File: src/rtl/imem_loader.sv
// imem_loader
//   Boot-time loader for the instruction memory of the single-cycle MIPS core.
//   A byte stream (valid/ready) carries a frame:
//   LEN_HI, LEN_LO, N*4 big-endian payload bytes, and an XOR checksum byte.
//   Each assembled word is written to consecutive word addresses. The core is
//   held in reset until the whole image has been written and its checksum
//   has been verified.
//
// Ports
//   clk          rising-edge clock
//   reset        synchronous, active-high reset
//   start        one-cycle arm request (honoured in IDLE, DONE, ERROR)
//   in_data      stream byte
//   in_valid     in_data is valid
//   in_ready     loader accepts a byte this cycle (registered)
//   imem_we      instruction-memory write strobe, one cycle per word
//   imem_addr    byte address of the word being written (word_index*4)
//   imem_wdata   instruction word being written
//   cpu_reset    reset request to the core, released only in DONE
//   done         image loaded and verified
//   error        load aborted
//   err_code     01 = bad length, 10 = checksum mismatch, 00 = none
//   words_loaded number of words written in the current load
module imem_loader #(
    parameter int WORDS = 32,
    parameter int CNT_W = 6
) (
    input  logic             clk,
    input  logic             reset,
    input  logic             start,
    input  logic [7:0]       in_data,
    input  logic             in_valid,
    output logic             in_ready,
    output logic             imem_we,
    output logic [31:0]      imem_addr,
    output logic [31:0]      imem_wdata,
    output logic             cpu_reset,
    output logic             done,
    output logic             error,
    output logic [1:0]       err_code,
    output logic [CNT_W-1:0] words_loaded
);

    typedef enum logic [2:0] {
        S_IDLE,
        S_LEN_HI,
        S_LEN_LO,
        S_DATA,
        S_WRITE,
        S_CHECK,
        S_DONE,
        S_ERROR
    } state_t;

    state_t           r_state;
    logic [7:0]       r_len_hi;
    logic [CNT_W-1:0] r_n;
    logic [7:0]       r_acc;
    logic [23:0]      r_shift;
    logic [1:0]       r_bidx;
    logic [CNT_W-1:0] r_words;
    logic             r_in_ready;
    logic             r_we;
    logic [31:0]      r_addr;
    logic [31:0]      r_wdata;
    logic             r_cpu_reset;
    logic             r_done;
    logic             r_error;
    logic [1:0]       r_err_code;

    logic             w_accept;
    logic [15:0]      w_len;
    logic             w_len_bad;
    logic [31:0]      w_word;
    logic [CNT_W-1:0] w_words_inc;
    state_t           w_next;

    assign w_accept    = in_valid && r_in_ready;
    assign w_len       = {r_len_hi, in_data};
    assign w_len_bad   = (w_len == 16'd0) || (w_len > 16'(WORDS));
    assign w_word      = {r_shift, in_data};
    assign w_words_inc = r_words + CNT_W'(1);

    always_comb begin
        w_next = r_state;
        case (r_state)
            S_IDLE, S_DONE, S_ERROR: if (start) w_next = S_LEN_HI;
            S_LEN_HI: if (w_accept) w_next = S_LEN_LO;
            S_LEN_LO: if (w_accept) w_next = w_len_bad ? S_ERROR : S_DATA;
            S_DATA:   if (w_accept && r_bidx == 2'd3) w_next = S_WRITE;
            S_WRITE:  w_next = (w_words_inc < r_n) ? S_DATA : S_CHECK;
            S_CHECK:  if (w_accept) w_next = (in_data == r_acc) ? S_DONE : S_ERROR;
            default:  w_next = S_IDLE;
        endcase
    end

    // Status outputs are registered from the next state so they change on the
    // same edge as the state they describe.
    always_ff @(posedge clk) begin
        if (reset) begin
            r_state     <= S_IDLE;
            r_len_hi    <= '0;
            r_n         <= '0;
            r_acc       <= '0;
            r_shift     <= '0;
            r_bidx      <= '0;
            r_words     <= '0;
            r_in_ready  <= 1'b0;
            r_we        <= 1'b0;
            r_addr      <= '0;
            r_wdata     <= '0;
            r_cpu_reset <= 1'b1;
            r_done      <= 1'b0;
            r_error     <= 1'b0;
            r_err_code  <= 2'b00;
        end else begin
            r_state     <= w_next;
            r_in_ready  <= (w_next inside {S_LEN_HI, S_LEN_LO, S_DATA, S_CHECK});
            r_cpu_reset <= (w_next != S_DONE);
            r_done      <= (w_next == S_DONE);
            r_error     <= (w_next == S_ERROR);
            r_we        <= 1'b0;

            case (r_state)
                S_IDLE, S_DONE, S_ERROR: begin
                    if (start) begin
                        r_words    <= '0;
                        r_acc      <= '0;
                        r_bidx     <= '0;
                        r_err_code <= 2'b00;
                    end
                end
                S_LEN_HI: begin
                    if (w_accept) begin
                        r_len_hi <= in_data;
                        r_acc    <= r_acc ^ in_data;
                    end
                end
                S_LEN_LO: begin
                    if (w_accept) begin
                        r_acc  <= r_acc ^ in_data;
                        r_n    <= CNT_W'(w_len);
                        r_bidx <= '0;
                        if (w_len_bad) r_err_code <= 2'b01;
                    end
                end
                S_DATA: begin
                    if (w_accept) begin
                        r_acc   <= r_acc ^ in_data;
                        r_shift <= {r_shift[15:0], in_data};
                        r_bidx  <= r_bidx + 2'd1;
                        // The write strobe and its address/data are launched
                        // here so they are stable for the whole WRITE cycle.
                        if (r_bidx == 2'd3) begin
                            r_we    <= 1'b1;
                            r_addr  <= 32'({r_words, 2'b00});
                            r_wdata <= w_word;
                        end
                    end
                end
                S_WRITE: begin
                    r_words <= w_words_inc;
                end
                S_CHECK: begin
                    if (w_accept && in_data != r_acc) r_err_code <= 2'b10;
                end
                default: ;
            endcase
        end
    end

    assign in_ready     = r_in_ready;
    assign imem_we      = r_we;
    assign imem_addr    = r_addr;
    assign imem_wdata   = r_wdata;
    assign cpu_reset    = r_cpu_reset;
    assign done         = r_done;
    assign error        = r_error;
    assign err_code     = r_err_code;
    assign words_loaded = r_words;

endmodule

File: config.mk
export PLATFORM = ihp-sg13g2
export DESIGN_NAME = imem_loader
export DESIGN_NICKNAME = d
export VERILOG_FILES = /design/src/rtl/imem_loader.sv
export SDC_FILE = /design/constraint.sdc
export NUM_CORES = 1
export LEC_CHECK = 0
export BUFFER_PORTS_ARGS = -buffer_cell sg13g2_buf_4
export CAP_MARGIN = 20
export CORE_MARGIN = 18
export CORE_UTILIZATION = 55
export DETAILED_ROUTE_END_ITERATION = 6
export PLACE_DENSITY = 0.8
export SLEW_MARGIN = 20
export SYNTH_ARGS = -nofsm -noshare
export SYNTH_HDL_FRONTEND = slang
export SYNTH_SLANG_ARGS = --single-unit
File: constraint.sdc
create_clock -name clk -period 2.2 [get_ports clk]
set_input_delay 0.44 -clock clk [delete_from_list [all_inputs] [get_ports clk]]
set_output_delay 0.44 -clock clk [all_outputs]
set_load 0.02 [all_outputs]
==> impl_summary.log, run 1 <==
[metrics] run status: complete, but fails checks
[metrics] violated checks: fanout limit
[metrics] Syn Std Cell Area: 9460 um^2
[metrics] arrival time of data at the critical path endpoint: 1.87 ns
[metrics] largest driver fanout on the critical path: 8
[metrics] Horiz. Die Dim: 167 um
[metrics] portion of total power attributed to combinational logic: 4.2%
[metrics] Tot GR Track Use: 8.36%
[metrics] max-fanout violation count: 1
[metrics] ordered cell list for the critical path: nand3_1, or3_1, nor2_1, buf_1, buf_1, nand2_1, a21oi_1
[metrics] RR Endpoint: imem_wdata[1]
[metrics] source of the worst hold timing path: r_shift[19]
[metrics] hold buffer count at CTS: 0
[metrics] worst IR drop on VDD: 0.00516 V
[metrics] flip-flop and latch count after synthesis: 102
[metrics] buffers added on ports: 62
[metrics] maximum number of pins on one net before global-route repair: 17
[metrics] Period Utilization, post-route: 75.5%
[metrics] share of synthesized area occupied by flip-flops and latches: 52.8%
[metrics] data required time at the worst endpoint: 2.41 ns
[metrics] Post-layout nets: 788
[metrics] measured slew at the worst slew-check pin: 0.363 ns
[metrics] Sinks on Clock Net: 102
[metrics] cell depth of the worst hold path: 2
[metrics] number of gates resized after cts: 0
[metrics] initial standard-cell utilization of the core: 56.4%
[metrics] global-route wire length before repair: 27.3 mm
[metrics] Max Root-Sink Buffers: 2
[metrics] type of element launching the critical path: flop
[metrics] TritonCTS clock tree: done
[metrics] DRC marker count from the first detailed-route iteration: 297
[metrics] Final Routed Wirelength: 16.8 mm
[metrics] Ys Warns: 1
[metrics] vias in the first global route: 4,249
[metrics] ratio of total power to cell area: 328 nW/um^2
[metrics] length in cells of the worst reg-to-reg path: 7
[metrics] Relative slew margins: 85.5%
[metrics] Switching Share: 15.5%
[metrics] number of buffers added by the clock tree synthesis step: 17
[metrics] register clock-pin slew on the reported worst setup and hold paths: 0.04 ns
[metrics] Post-route DRC: 0
[metrics] iteration count of the initial detailed-routing pass: 5
[metrics] Max Transition Viols Final: 0
[metrics] area growth from synthesis to layout: 19.1%
[metrics] kind of end point of the critical path: flop
[metrics] time the final worst path needs with I/O delays and setup: 1.66 ns
[metrics] grt ovf: 0
[metrics] average wire per standard cell: 21.4 um
[metrics] power share of the clock group: 27.4%
[metrics] number of distinct standard cells referenced by the synthesized netlist: 36
[metrics] share of final-layout standard cells stronger than drive strength 1: 11.6%
[metrics] Core Footprint: 16,800 um^2
[metrics] Hold WC Path Type: flop to flop
[metrics] number of inserted diodes: 0
[metrics] Int Pwr: 3.12 mW
[metrics] area used by multi-input combinational logic: 3580 um^2
[metrics] cell with the largest stage delay on the worst path: sg13g2_nand3_1
[metrics] initial antenna violation count: 0
[metrics] setup TNS: 0 ns
[metrics] clock skew after layout: 0.00445 ns
[metrics] number of tapcells: 0
[metrics] most common flop cell mapped by yosys: sg13g2_dfrbpq_1
[metrics] # IOs: 89
[metrics] die boundary height: 167 um
[metrics] final setup violation count: 0
[metrics] Layout fillers: 842
[metrics] overall power of the completed layout: 3.70 mW
[metrics] last weighted congestion value of the routability-driven placer: 0.539
[metrics] Mapped Cells: 600
[metrics] FF/Latch Area: 5000 um^2
[metrics] end point of the worst hold path: imem_wdata[27]
[metrics] detailed-route vias per instance: 5.56
[metrics] Post-DP HPWL: 13.3 mm
[metrics] clock insertion delay at the later pin of the skew report: 0.34 ns
[metrics] Highest Clock Rate: 602 MHz
[metrics] R2R Path Start: r_state[0]
[metrics] Hold Fails Final Rpt: 0
[metrics] Static Leak: 397 nW
[metrics] unrepaired setup endpoints after global routing: no
[metrics] Critical Path Most Common Cell: sg13g2_buf_1
[metrics] Die Outline Area: 27,900 um^2
[metrics] per-instance average area after synthesis: 15.8 um^2
[metrics] stage delay of the slowest cell on the critical path: 0.31 ns
[metrics] switching power: 0.571 mW
[metrics] share of total power in sequential cells: 68.4%
[metrics] root buffer selected by CTS: sg13g2_buf_4
[metrics] register-to-register setup slack: 0.54 ns
[metrics] total via count after detailed routing: 4,356
[metrics] Post-CTS Setup Bufs: 0
[metrics] critical setup path kind: flop to flop
[metrics] remaining number of nets flagged by the antenna check after routing: 0
[metrics] number of violations of the max-capacitance limit: 0
[metrics] total number of H-tree levels: 4
[metrics] floorplan row count: 34
-- worst max path at each step --
stage | slack (ns) | start | to | cells past startpoint
3_5_place_dp | 0.38 | in_valid | imem_wdata[1] | 8
4_1_cts | 0.57 | r_state[0] | imem_wdata[1] | 7
3_3_place_gp | 0.42 | in_valid | imem_wdata[5] | 8
6_report | 0.54 | r_state[0] | imem_wdata[1] | 7
5_1_grt | 0.41 | r_state[0] | imem_wdata[3] | 7
2_1_floorplan | 0.70 | in_data[2] | cpu_reset | 7
-- metrics by stage --
step	cell area [um^2]	utilization (%)	hold WS, ns	setup WS, ns	cells
finish	11300	67.1	0.296	0.538	784
global route	11300	67.1	0.273	0.407	784
CTS	11300	67.1	0.298	0.565	784
detailed placement	10800	64.5	0.288	0.380	757
global placement	10800	64.5	0.280	0.420	757
floorplan	10400	-	0.265	0.700	726
-- synthesized netlist by cell type (9+ instances only) --
cell	instances	area (um^2)
sg13g2_nor3_1	14	127
sg13g2_nor2b_1	10	90.7
sg13g2_dfrbpq_1	102	5000
sg13g2_nor2_1	34	247
sg13g2_a21oi_1	100	907
sg13g2_o21ai_1	26	236
sg13g2_buf_2	10	90.7
sg13g2_xor2_1	9	131
sg13g2_nand3b_1	10	127
sg13g2_inv_1	12	65.3
sg13g2_nand2_1	154	1120
sg13g2_buf_1	53	385
-- state kept, by name (all words and copies together), names as in the netlist, 2 cells and up --
signal        count
imem_wdata       32
r_shift          24
r_acc             8
r_len_hi          8
imem_addr         6
r_n               6
words_loaded      6
r_state           3
err_code          2
r_bidx            2
-- worst max-delay path, delay by kind of cell (launching register included) --
family | cells | cell delay (ns)
simple gates | 4 | 0.77
buf+inv | 2 | 0.40
flops | 1 | 0.27
compound gates | 1 | 0.09
-- cell usage in the layout, fill, tap and decap left out, types with 9 or more instances in the layout --
| cell type | count |
|---|---|
| sg13g2_nand2_1 | 154 |
| sg13g2_dfrbpq_1 | 102 |
| sg13g2_tiehi | 102 |
| sg13g2_a21oi_1 | 100 |
| sg13g2_buf_4 | 64 |
| sg13g2_buf_1 | 41 |
| sg13g2_nor2_1 | 34 |
| sg13g2_o21ai_1 | 26 |
| sg13g2_tielo | 26 |
| sg13g2_inv_1 | 22 |
| sg13g2_buf_8 | 16 |
| sg13g2_nor3_1 | 14 |
| sg13g2_nand3b_1 | 10 |
| sg13g2_nor2b_1 | 10 |
| sg13g2_xor2_1 | 9 |
-- metal layers --
layer	up-vias	global-route usage, %	routed length, um
Metal1	2268	-	-
Metal2	1936	23.4	9390
Metal3	150	11.2	6550
Metal4	2	0.439	860
Metal5	-	0	9
-- logic make-up after synthesis --
group                     share of synthesized area (%)
and+or+nand+nor                                    22.5
AOI/OAI and AO/OA                                  13.2
DFF                                                52.8
buffers and inverters                              9.19
xor gates and xnor gates                           1.84
muxes                                             0.384
other                                             0.153
-- area by class of cell --
type                            count  area share [%]
Tie cell                          128            8.25
Multi-Input combinational cell    407            31.8
Sequential cell                   102            44.4
Clock buffer                       17            3.48
Clock inverter                     10           0.483
Inverter                           12           0.580
Timing Repair Buffer              108            11.1
-- power groups by stage --
stage,Clock [mW],Sequential (mW),Combinational [mW]
6_report,1.01,2.53,0.156
5_1_grt,1.11,2.52,0.176
2_1_floorplan,0,2.55,0.140
3_5_place_dp,0,2.56,0.150
4_1_cts,1.04,2.53,0.150
3_3_place_gp,0,2.55,0.147
No activity file was read; power rests on OpenSTA's default activity.
==> inputs of run 2 (changes only) <==
==> constraint.sdc (replaced) <==
create_clock -name clk -period 1.58 [get_ports clk]
set_input_delay 0.316 -clock clk [delete_from_list [all_inputs] [get_ports clk]]
set_output_delay 0.316 -clock clk [all_outputs]
set_load 0.02 [all_outputs]
==> run 2 against run 1 <==
Effect of this change:
- the flow still finishes with violations (fanout limit)
- sequential power grew 39%
- setup slack lost 0.35 ns
- final cell count grew 1.8%
- utilization grew 0.63 points
- critical path depth shrank 1
- clock power grew 41%
- total power grew 40%
- critical endpoint is now cpu_reset
- hold slack lost 0.12 ns
- die area is the same
==> impl_summary.log, run 2 (same netlist as run 1, synthesis figures left out) <==
[metrics] run status: complete, but fails checks
[metrics] violated checks: fanout limit
[metrics] DRC marker count from the first detailed-route iteration: 256 (-14%)
[metrics] data required time at the worst endpoint: 1.80 ns (-0.61 ns)
[metrics] initial antenna violation count: 0 (unchanged)
[metrics] Max Transition Viols Final: 0 (unchanged)
[metrics] iteration count of the initial detailed-routing pass: 5 (unchanged)
[metrics] number of instances in the placed design: 771 (+1.8%)
[metrics] unrepaired setup endpoints after global routing: no
[metrics] TritonCTS clock tree: done
[metrics] Period Utilization, post-route: 88.2% (+13 points)
[metrics] Critical Path Most Common Cell: sg13g2_nand4_1
[metrics] worst path bufs/invs: 1 (-1)
[metrics] maximum number of pins on one net before global-route repair: 17 (unchanged)
[metrics] grt ovf: 0 (unchanged)
[metrics] # IOs: 89 (unchanged)
[metrics] Tot GR Track Use: 8.67% (+0.31 points)
[metrics] number of buffers added by the clock tree synthesis step: 17 (unchanged)
[metrics] number of gates resized after cts: 0 (unchanged)
[metrics] clock skew after layout: 0.00510 ns (+0.000647 ns)
[metrics] flip-flop count of the largest register, all copies and words added: 32 (unchanged)
[metrics] post-layout util: 67.8% (+0.63 points)
[metrics] initial standard-cell utilization of the core: 56.4% (unchanged)
[metrics] Final Routed Wirelength: 17.1 mm (+1.9%)
[metrics] remaining number of nets flagged by the antenna check after routing: 0 (unchanged)
[metrics] arrival time of data at the critical path endpoint: 1.62 ns (-0.25 ns)
[metrics] average wire per standard cell: 21.5 um (+0.14%)
[metrics] ratio of total power to cell area: 454 nW/um^2 (+38%)
[metrics] Core Footprint: 16,800 um^2 (unchanged)
[metrics] largest driver fanout on the critical path: 7 (-1)
[metrics] die boundary height: 167 um (unchanged)
[metrics] total number of H-tree levels: 4 (unchanged)
[metrics] floorplan row count: 34 (unchanged)
[metrics] last weighted congestion value of the routability-driven placer: 0.540 (+0.30%)
[metrics] Hold WC Path Type: input pin to flop
[metrics] top library cells by usage in the layout, fill and taps aside: 154 x sg13g2_nand2_1, 102 x sg13g2_dfrbpq_1, 102 x sg13g2_tiehi, 100 x sg13g2_a21oi_1, 63 x sg13g2_buf_4
[metrics] Horiz. Die Dim: 167 um (unchanged)
[metrics] cell type group with the largest total delay on the critical path: simple AND/OR/NAND/NOR gates
[metrics] Relative slew margins: 87.6% (+2.1 points)
[metrics] ordered cell list for the critical path: buf_1, nand4_1, nand4_1, nand3_1, or4_1, a21o_1
[metrics] hold buffer count at CTS: 0 (unchanged)
[metrics] worst slack on hold paths: 0.172 ns (-0.125 ns)
[metrics] Post-route DRC: 0 (unchanged)
[metrics] root buffer selected by CTS: sg13g2_buf_4
[metrics] type of element launching the critical path: flop
[metrics] kind of end point of the critical path: flop
[metrics] cell with the largest stage delay on the worst path: sg13g2_or4_1
[metrics] detailed-route vias per instance: 5.45 (-1.9%)
[metrics] worst IR drop on VDD: 0.00674 V (+31%)
[metrics] share of final-layout standard cells stronger than drive strength 1: 11.0% (-0.58 points)
[metrics] number of tapcells: 0 (unchanged)
[metrics] Max Root-Sink Buffers: 2 (unchanged)
[metrics] register clock-pin slew on the reported worst setup and hold paths: 0.04 ns (about the same)
[metrics] Post-CTS Setup Bufs: 0 (unchanged)
[metrics] max-fanout violation count: 1 (unchanged)
[metrics] buffers added on ports: 62 (unchanged)
[metrics] total via count after detailed routing: 4,348 (-0.18%)
[metrics] fin area: 11,400 um^2 (+0.93%)
[metrics] number of violations of the max-capacitance limit: 0 (unchanged)
[metrics] area growth from synthesis to layout: 20.2%
[metrics] Highest Clock Rate: 717 MHz (+19%)
[metrics] measured slew at the worst slew-check pin: 0.310 ns (-0.0528 ns)
[metrics] Die Outline Area: 27,900 um^2 (unchanged)
[metrics] clock insertion delay at the later pin of the skew report: 0.34 ns (about the same)
[metrics] post-placement worst setup slack: -0.0188 ns (-0.399 ns)
[metrics] Post-layout nets: 802 (+1.8%)
[metrics] time the final worst path needs with I/O delays and setup: 1.39 ns (-0.267 ns)
[metrics] most common cell after layout, fill and taps aside: sg13g2_nand2_1
[metrics] Hold Fails Final Rpt: 0 (unchanged)
[metrics] final setup violation count: 0 (unchanged)
[metrics] Post-DP HPWL: 13.7 mm (+2.8%)
[metrics] stage delay of the slowest cell on the critical path: 0.27 ns (-0.04 ns)
[metrics] placed cell area: 10,900 um^2 (+0.97%)
[metrics] Sinks on Clock Net: 102 (unchanged)
[metrics] critical setup path kind: flop to flop
[metrics] Static Leak: 389 nW (-1.9%)
[metrics] setup slack after layout: 0.186 ns (-0.353 ns)
[metrics] number of inserted diodes: 0 (unchanged)
[metrics] vias in the first global route: 4,526 (+6.5%)
[metrics] global-route wire length before repair: 28.3 mm (+3.6%)
[metrics] non-filler cells, final: 798 (+1.8%)
run 2: cell count changes in the layout (fill, tap and decap cells not counted), sizes merged:
cell,delta
buf,+14
run 2: layer usage:
metal / vias to the layer above / track usage, % / routed length [um]
Metal2: 1943 / 23.7 / 9820
Metal4: 0 / 0.211 / 587
Metal1: 2294 / - / -
Metal3: 111 / 12.2 / 6730
Metal5: - / 0 / 0
run 2: tightest hold or removal path, stage by stage:
cell and delay (ns):
sg13g2_buf_4 0.07, sg13g2_nand2_1 0.03, sg13g2_a21oi_1 0.05
run 2: layout make-up:
type,instances,area [um^2]
clock buffer,17,392
clock inverter,10,54.4
fill,848,5410
inverter,12,65.3
multi-input combinational,407,3580
sequential,102,5000
tie,128,929
timing repair buffer,122,1350
run 2: final timing paths:
kind	from	end	slack, ns	depth (start not counted)
setup reg to reg	words_loaded[2]	cpu_reset	0.19	6
hold reg to reg	r_bidx[1]	r_bidx[1]	0.29	2
setup / recovery	words_loaded[2]	cpu_reset	0.19	6
hold / removal	in_data[2]	imem_wdata[2]	0.17	3
run 2: power breakdown:
part	switching, mW	internal [mW]	total [mW]
clock network	0.633	0.783	1.42
logic	0.163	0.0638	0.227
registers	0.0113	3.51	3.52
run 2: metrics by stage:
step,setup TNS (ns),power (mW)
2_1_floorplan,0,3.75
3_3_place_gp,0,3.77
3_5_place_dp,-0.0188,3.78
4_1_cts,0,5.18
5_1_grt,0,5.31
6_report,0,5.16
==> inputs of run 3 (changes only) <==
--- a/config.mk
+++ b/config.mk
@@ -5,13 +5,15 @@
 export SDC_FILE = /design/constraint.sdc
 export NUM_CORES = 1
 export LEC_CHECK = 0
+export ABC_AREA = 1
 export BUFFER_PORTS_ARGS = -buffer_cell sg13g2_buf_4
 export CAP_MARGIN = 20
 export CORE_MARGIN = 18
 export CORE_UTILIZATION = 55
 export DETAILED_ROUTE_END_ITERATION = 6
-export PLACE_DENSITY = 0.8
+export PLACE_DENSITY = 0.81
 export SLEW_MARGIN = 20
 export SYNTH_ARGS = -nofsm -noshare
 export SYNTH_HDL_FRONTEND = slang
 export SYNTH_SLANG_ARGS = --single-unit
+export TNS_END_PERCENT = 5
==> run 3 against run 2 <==
Effect of this change:
- the run still ends with fanout limit unresolved
- clock-buffer cell count did not move
- area after synthesis shrank 9.1%
- setup slack worse by 0.032 ns
- die area decreased by 7.2%
- design area fell by 4.6%
- clock skew hardly changed
- hold slack got worse by 0.021 ns
==> impl_summary.log, run 3 <==
[metrics] run status: complete, but fails checks
[metrics] violated checks: fanout limit
[metrics] Setup crit end: r_shift[4]
[metrics] mux cell area share after synthesis: 0% (-0.38 points)
[metrics] remaining number of nets flagged by the antenna check after routing: 0 (unchanged)
[metrics] number of distinct standard cells referenced by the synthesized netlist: 27 (-25%)
[metrics] buffers added on ports: 62 (unchanged)
[metrics] Hold WC Path Type: input pin to flop
[metrics] share of synthesized area occupied by flip-flops and latches: 58.1% (+5.3 points)
[metrics] maximum number of pins on one net before global-route repair: 17 (unchanged)
[metrics] post-synthesis share of cell area spent on xor and xnor gates: 2.03% (+0.18 points)
[metrics] iteration count of the initial detailed-routing pass: 4 (-1)
[metrics] Mapped Cells: 529 (-12%)
[metrics] grt ovf: 0 (unchanged)
[metrics] Critical Path Most Common Cell: sg13g2_inv_1
[metrics] arrival time of data at the critical path endpoint: 1.63 ns (about the same)
[metrics] Synth top area share: 58.1% (+5.3 points)
[metrics] type of element launching the critical path: flop
[metrics] ordered cell list for the critical path: inv_1, nor3_2, inv_1, nor2_1, inv_1, buf_2, buf_1, buf_2, o21ai_1, a21oi_1
[metrics] portion of total power attributed to combinational logic: 10.8% (+6.4 points)
[metrics] max-fanout violation count: 1 (unchanged)
[metrics] Post-CTS Setup Bufs: 0 (unchanged)
[metrics] die boundary height: 161 um (-3.7%)
[metrics] Hold Fails Final Rpt: 0 (unchanged)
[metrics] length in cells of the worst reg-to-reg path: 10 (+4)
[metrics] register clock-pin slew on the reported worst setup and hold paths: 0.04 ns (about the same)
[metrics] Die Outline Area: 25,900 um^2 (-7.2%)
[metrics] Tot GR Track Use: 8.69% (+0.021 points)
[metrics] dominant combinational cell family by area after synthesis: compound AO/OA/AOI/OAI gates
[metrics] time the final worst path needs with I/O delays and setup: 1.43 ns (+0.0317 ns)
[metrics] most common cell after layout, fill and taps aside: sg13g2_tiehi
[metrics] RR Endpoint: r_shift[4]
[metrics] number of buffers added by the clock tree synthesis step: 17 (unchanged)
[metrics] detailed-route vias per instance: 5.33 (-2.1%)
[metrics] vias in the first global route: 4,048 (-11%)
[metrics] Core Footprint: 15,000 um^2 (-10%)
[metrics] flip-flop count of the largest register, all copies and words added: 32 (unchanged)
[metrics] total stage count of the critical path: 10 (+4)
[metrics] clock insertion delay at the later pin of the skew report: 0.34 ns (about the same)
[metrics] non-filler cells, final: 743 (-6.9%)
[metrics] post-layout util: 72.2% (+4.4 points)
[metrics] Max Root-Sink Buffers: 2 (unchanged)
[metrics] Period Utilization, post-route: 90.2% (+2.0 points)
[metrics] R2R Path Start: r_state[1]
[metrics] total via count after detailed routing: 3,962 (-8.9%)
[metrics] per-instance average area after synthesis: 16.3 um^2 (+3.1%)
[metrics] Int Pwr: 4.62 mW (+6.2%)
[metrics] Layout fillers: 682 (-20%)
[metrics] Final Routed Wirelength: 16.2 mm (-5.5%)
[metrics] most common flop cell mapped by yosys: sg13g2_dfrbpq_1
[metrics] hold buffer count at CTS: 0 (unchanged)
[metrics] global-route wire length before repair: 26.2 mm (-7.2%)
[metrics] clock skew after layout: 0.00523 ns (+0.000134 ns)
[metrics] startpoint of the worst setup timing path: r_state[1]
[metrics] kind of end point of the critical path: flop
[metrics] cell type group with the largest total delay on the critical path: buffers and inverters
[metrics] most numerous cell types in the synthesized netlist: 102 x sg13g2_dfrbpq_1, 80 x sg13g2_o21ai_1, 78 x sg13g2_a21oi_1
[metrics] initial antenna violation count: 0 (unchanged)
[metrics] final setup violation count: 0 (unchanged)
[metrics] Post-route DRC: 0 (unchanged)
[metrics] fin area: 10,900 um^2 (-4.6%)
[metrics] dominant cell by count in the synthesized netlist: sg13g2_dfrbpq_1
[metrics] most area-hungry cell type in the Yosys netlist: sg13g2_dfrbpq_1
[metrics] power share of the clock group: 24.4% (-3.0 points)
[metrics] synth top area cells: sg13g2_dfrbpq_1 58%, sg13g2_o21ai_1 8.4%, sg13g2_a21oi_1 8.2%
[metrics] switching power: 1.08 mW (+34%)
[metrics] TritonCTS clock tree: done
[metrics] largest driver fanout on the critical path: 8 (+1)
[metrics] total number of H-tree levels: 4 (unchanged)
[metrics] initial standard-cell utilization of the core: 57.2% (+0.80 points)
[metrics] Relative slew margins: 87.8% (+0.20 points)
[metrics] floorplan row count: 32 (-5.9%)
[metrics] average wire per standard cell: 21.8 um (+1.5%)
[metrics] area growth from synthesis to layout: 26.2%
[metrics] Switching Share: 18.9% (+3.3 points)
[metrics] share of final-layout standard cells stronger than drive strength 1: 15.3% (+4.3 points)
[metrics] share of total power in sequential cells: 64.7% (-3.5 points)
[metrics] data required time at the worst endpoint: 1.79 ns (about the same)
[metrics] flip-flop and latch count after synthesis: 102 (unchanged)
[metrics] unrepaired setup endpoints after global routing: yes
[metrics] Ys Warns: 1 (unchanged)
[metrics] last weighted congestion value of the routability-driven placer: 0.542 (+0.41%)
[metrics] setup TNS: 0 ns (unchanged)
[metrics] measured slew at the worst slew-check pin: 0.305 ns (-0.00491 ns)
[metrics] number of violations of the max-capacitance limit: 0 (unchanged)
[metrics] stage delay of the slowest cell on the critical path: 0.24 ns (-0.03 ns)
[metrics] Post-layout nets: 747 (-6.9%)
[metrics] register-to-register setup slack: 0.15 ns (-0.03 ns)
[metrics] number of inserted diodes: 0 (unchanged)
[metrics] number of tapcells: 0 (unchanged)
[metrics] Max Transition Viols Final: 0 (unchanged)
[metrics] DRC marker count from the first detailed-route iteration: 201 (-21%)
[metrics] Post-DP HPWL: 13.1 mm (-4.3%)
[metrics] ratio of total power to cell area: 525 nW/um^2 (+16%)
[metrics] worst path bufs/invs: 6 (+5)
[metrics] area fraction in compound gates after synthesis: 17.0% (+3.9 points)
[metrics] critical setup path kind: flop to flop
[metrics] Static Leak: 329 nW (-15%)
[metrics] # IOs: 89 (unchanged)
[metrics] Highest Clock Rate: 701 MHz (-2.2%)
[metrics] simple logic cell fraction of the synthesized area: 13.5% (-9.0 points)
[metrics] root buffer selected by CTS: sg13g2_buf_4
[metrics] number of instances in the placed design: 716 (-7.1%)
[metrics] placed cell area: 10,400 um^2 (-4.8%)
[metrics] worst IR drop on VDD: 0.00720 V (+6.9%)
[metrics] Syn Std Cell Area: 8600 um^2 (-9.1%)
[metrics] top library cells by usage in the layout, fill and taps aside: 102 x sg13g2_tiehi, 101 x sg13g2_dfrbpq_1, 80 x sg13g2_o21ai_1, 79 x sg13g2_inv_1, 78 x sg13g2_a21oi_1
[metrics] Horiz. Die Dim: 161 um (-3.7%)
[metrics] cell with the largest stage delay on the worst path: sg13g2_dfrbpq_1
[metrics] Sinks on Clock Net: 102 (unchanged)
run 3: cell types whose count changed in the layout (fill, tap and decap cells not counted), moves of 10 or more:
cell	before	now
sg13g2_nor2_1	34	10
sg13g2_a21oi_1	100	78
sg13g2_nor2b_1	10	0
sg13g2_o21ai_1	26	80
sg13g2_nor2_2	0	11
sg13g2_inv_1	22	79
sg13g2_nand2_1	154	47
sg13g2_nand3_1	7	31
sg13g2_buf_1	58	44
run 3: metal layers:
| metal | part of all wire [%] | vias up | GRT usage [%] | routed length [um] |
|---|---|---|---|---|
| Metal5 | 0 | - | 0 | 0 |
| Metal4 | 3.3 | 0 | 0.0527 | 531 |
| Metal3 | 42 | 86 | 12.9 | 6780 |
| Metal2 | 55 | 1787 | 23.1 | 8870 |
| Metal1 | - | 2089 | - | - |
run 3: final cells by class:
class	count	area (um^2)	area share, %
tie cells	128	929	8.56
inverters	73	405	3.73
clock inverters	10	54.4	0.502
flip-flops and latches	102	5000	46.1
multi-input cells	302	2790	25.7
repair buffers	111	1280	11.8
clock buffers	17	392	3.61
run 3: timing repair:
action	in CTS	in global routing
setup endpoints to repair	0	9
hold endpoints to repair	0	0
resized for setup	0	3
run 3: logic make-up after synthesis:
logic type,after synthesis
flops,102
compound gates,160
other cells,2
xor+xnor,12
simple gates,130
buf+inv,123
run 3: how the worst min path moves through the flow:
stage / from / endpoint / slack [ns] / cells past startpoint
final: reset / r_acc[7] / 0.15 / 2
after global routing: reset / r_acc[4] / 0.14 / 2
after CTS: reset / r_acc[7] / 0.14 / 2
after detailed placement: r_len_hi[3] / r_len_hi[3] / 0.28 / 2
after global placement: r_len_hi[4] / r_len_hi[4] / 0.28 / 2
after floorplan: r_len_hi[5] / r_len_hi[5] / 0.27 / 2
run 3: power groups by stage:
stage | clock, mW | combinational (mW) | sequential, mW
after global placement | 0 | 0.576 | 3.72
after detailed placement | 0 | 0.600 | 3.73
after floorplan | 0 | 0.431 | 3.72
after global routing | 1.51 | 0.694 | 3.70
final | 1.39 | 0.618 | 3.69
after CTS | 1.42 | 0.603 | 3.69
run 3: per-stage QoR:
stage          setup WS, ns  hold slack (ns)  power [mW]
2_1_floorplan         0.334            0.266        4.16
3_3_place_gp          0.150            0.278        4.30
3_5_place_dp         0.0795            0.283        4.33
4_1_cts              0.0653            0.143        5.71
5_1_grt             -0.0371            0.143        5.90
6_report              0.154            0.151        5.70
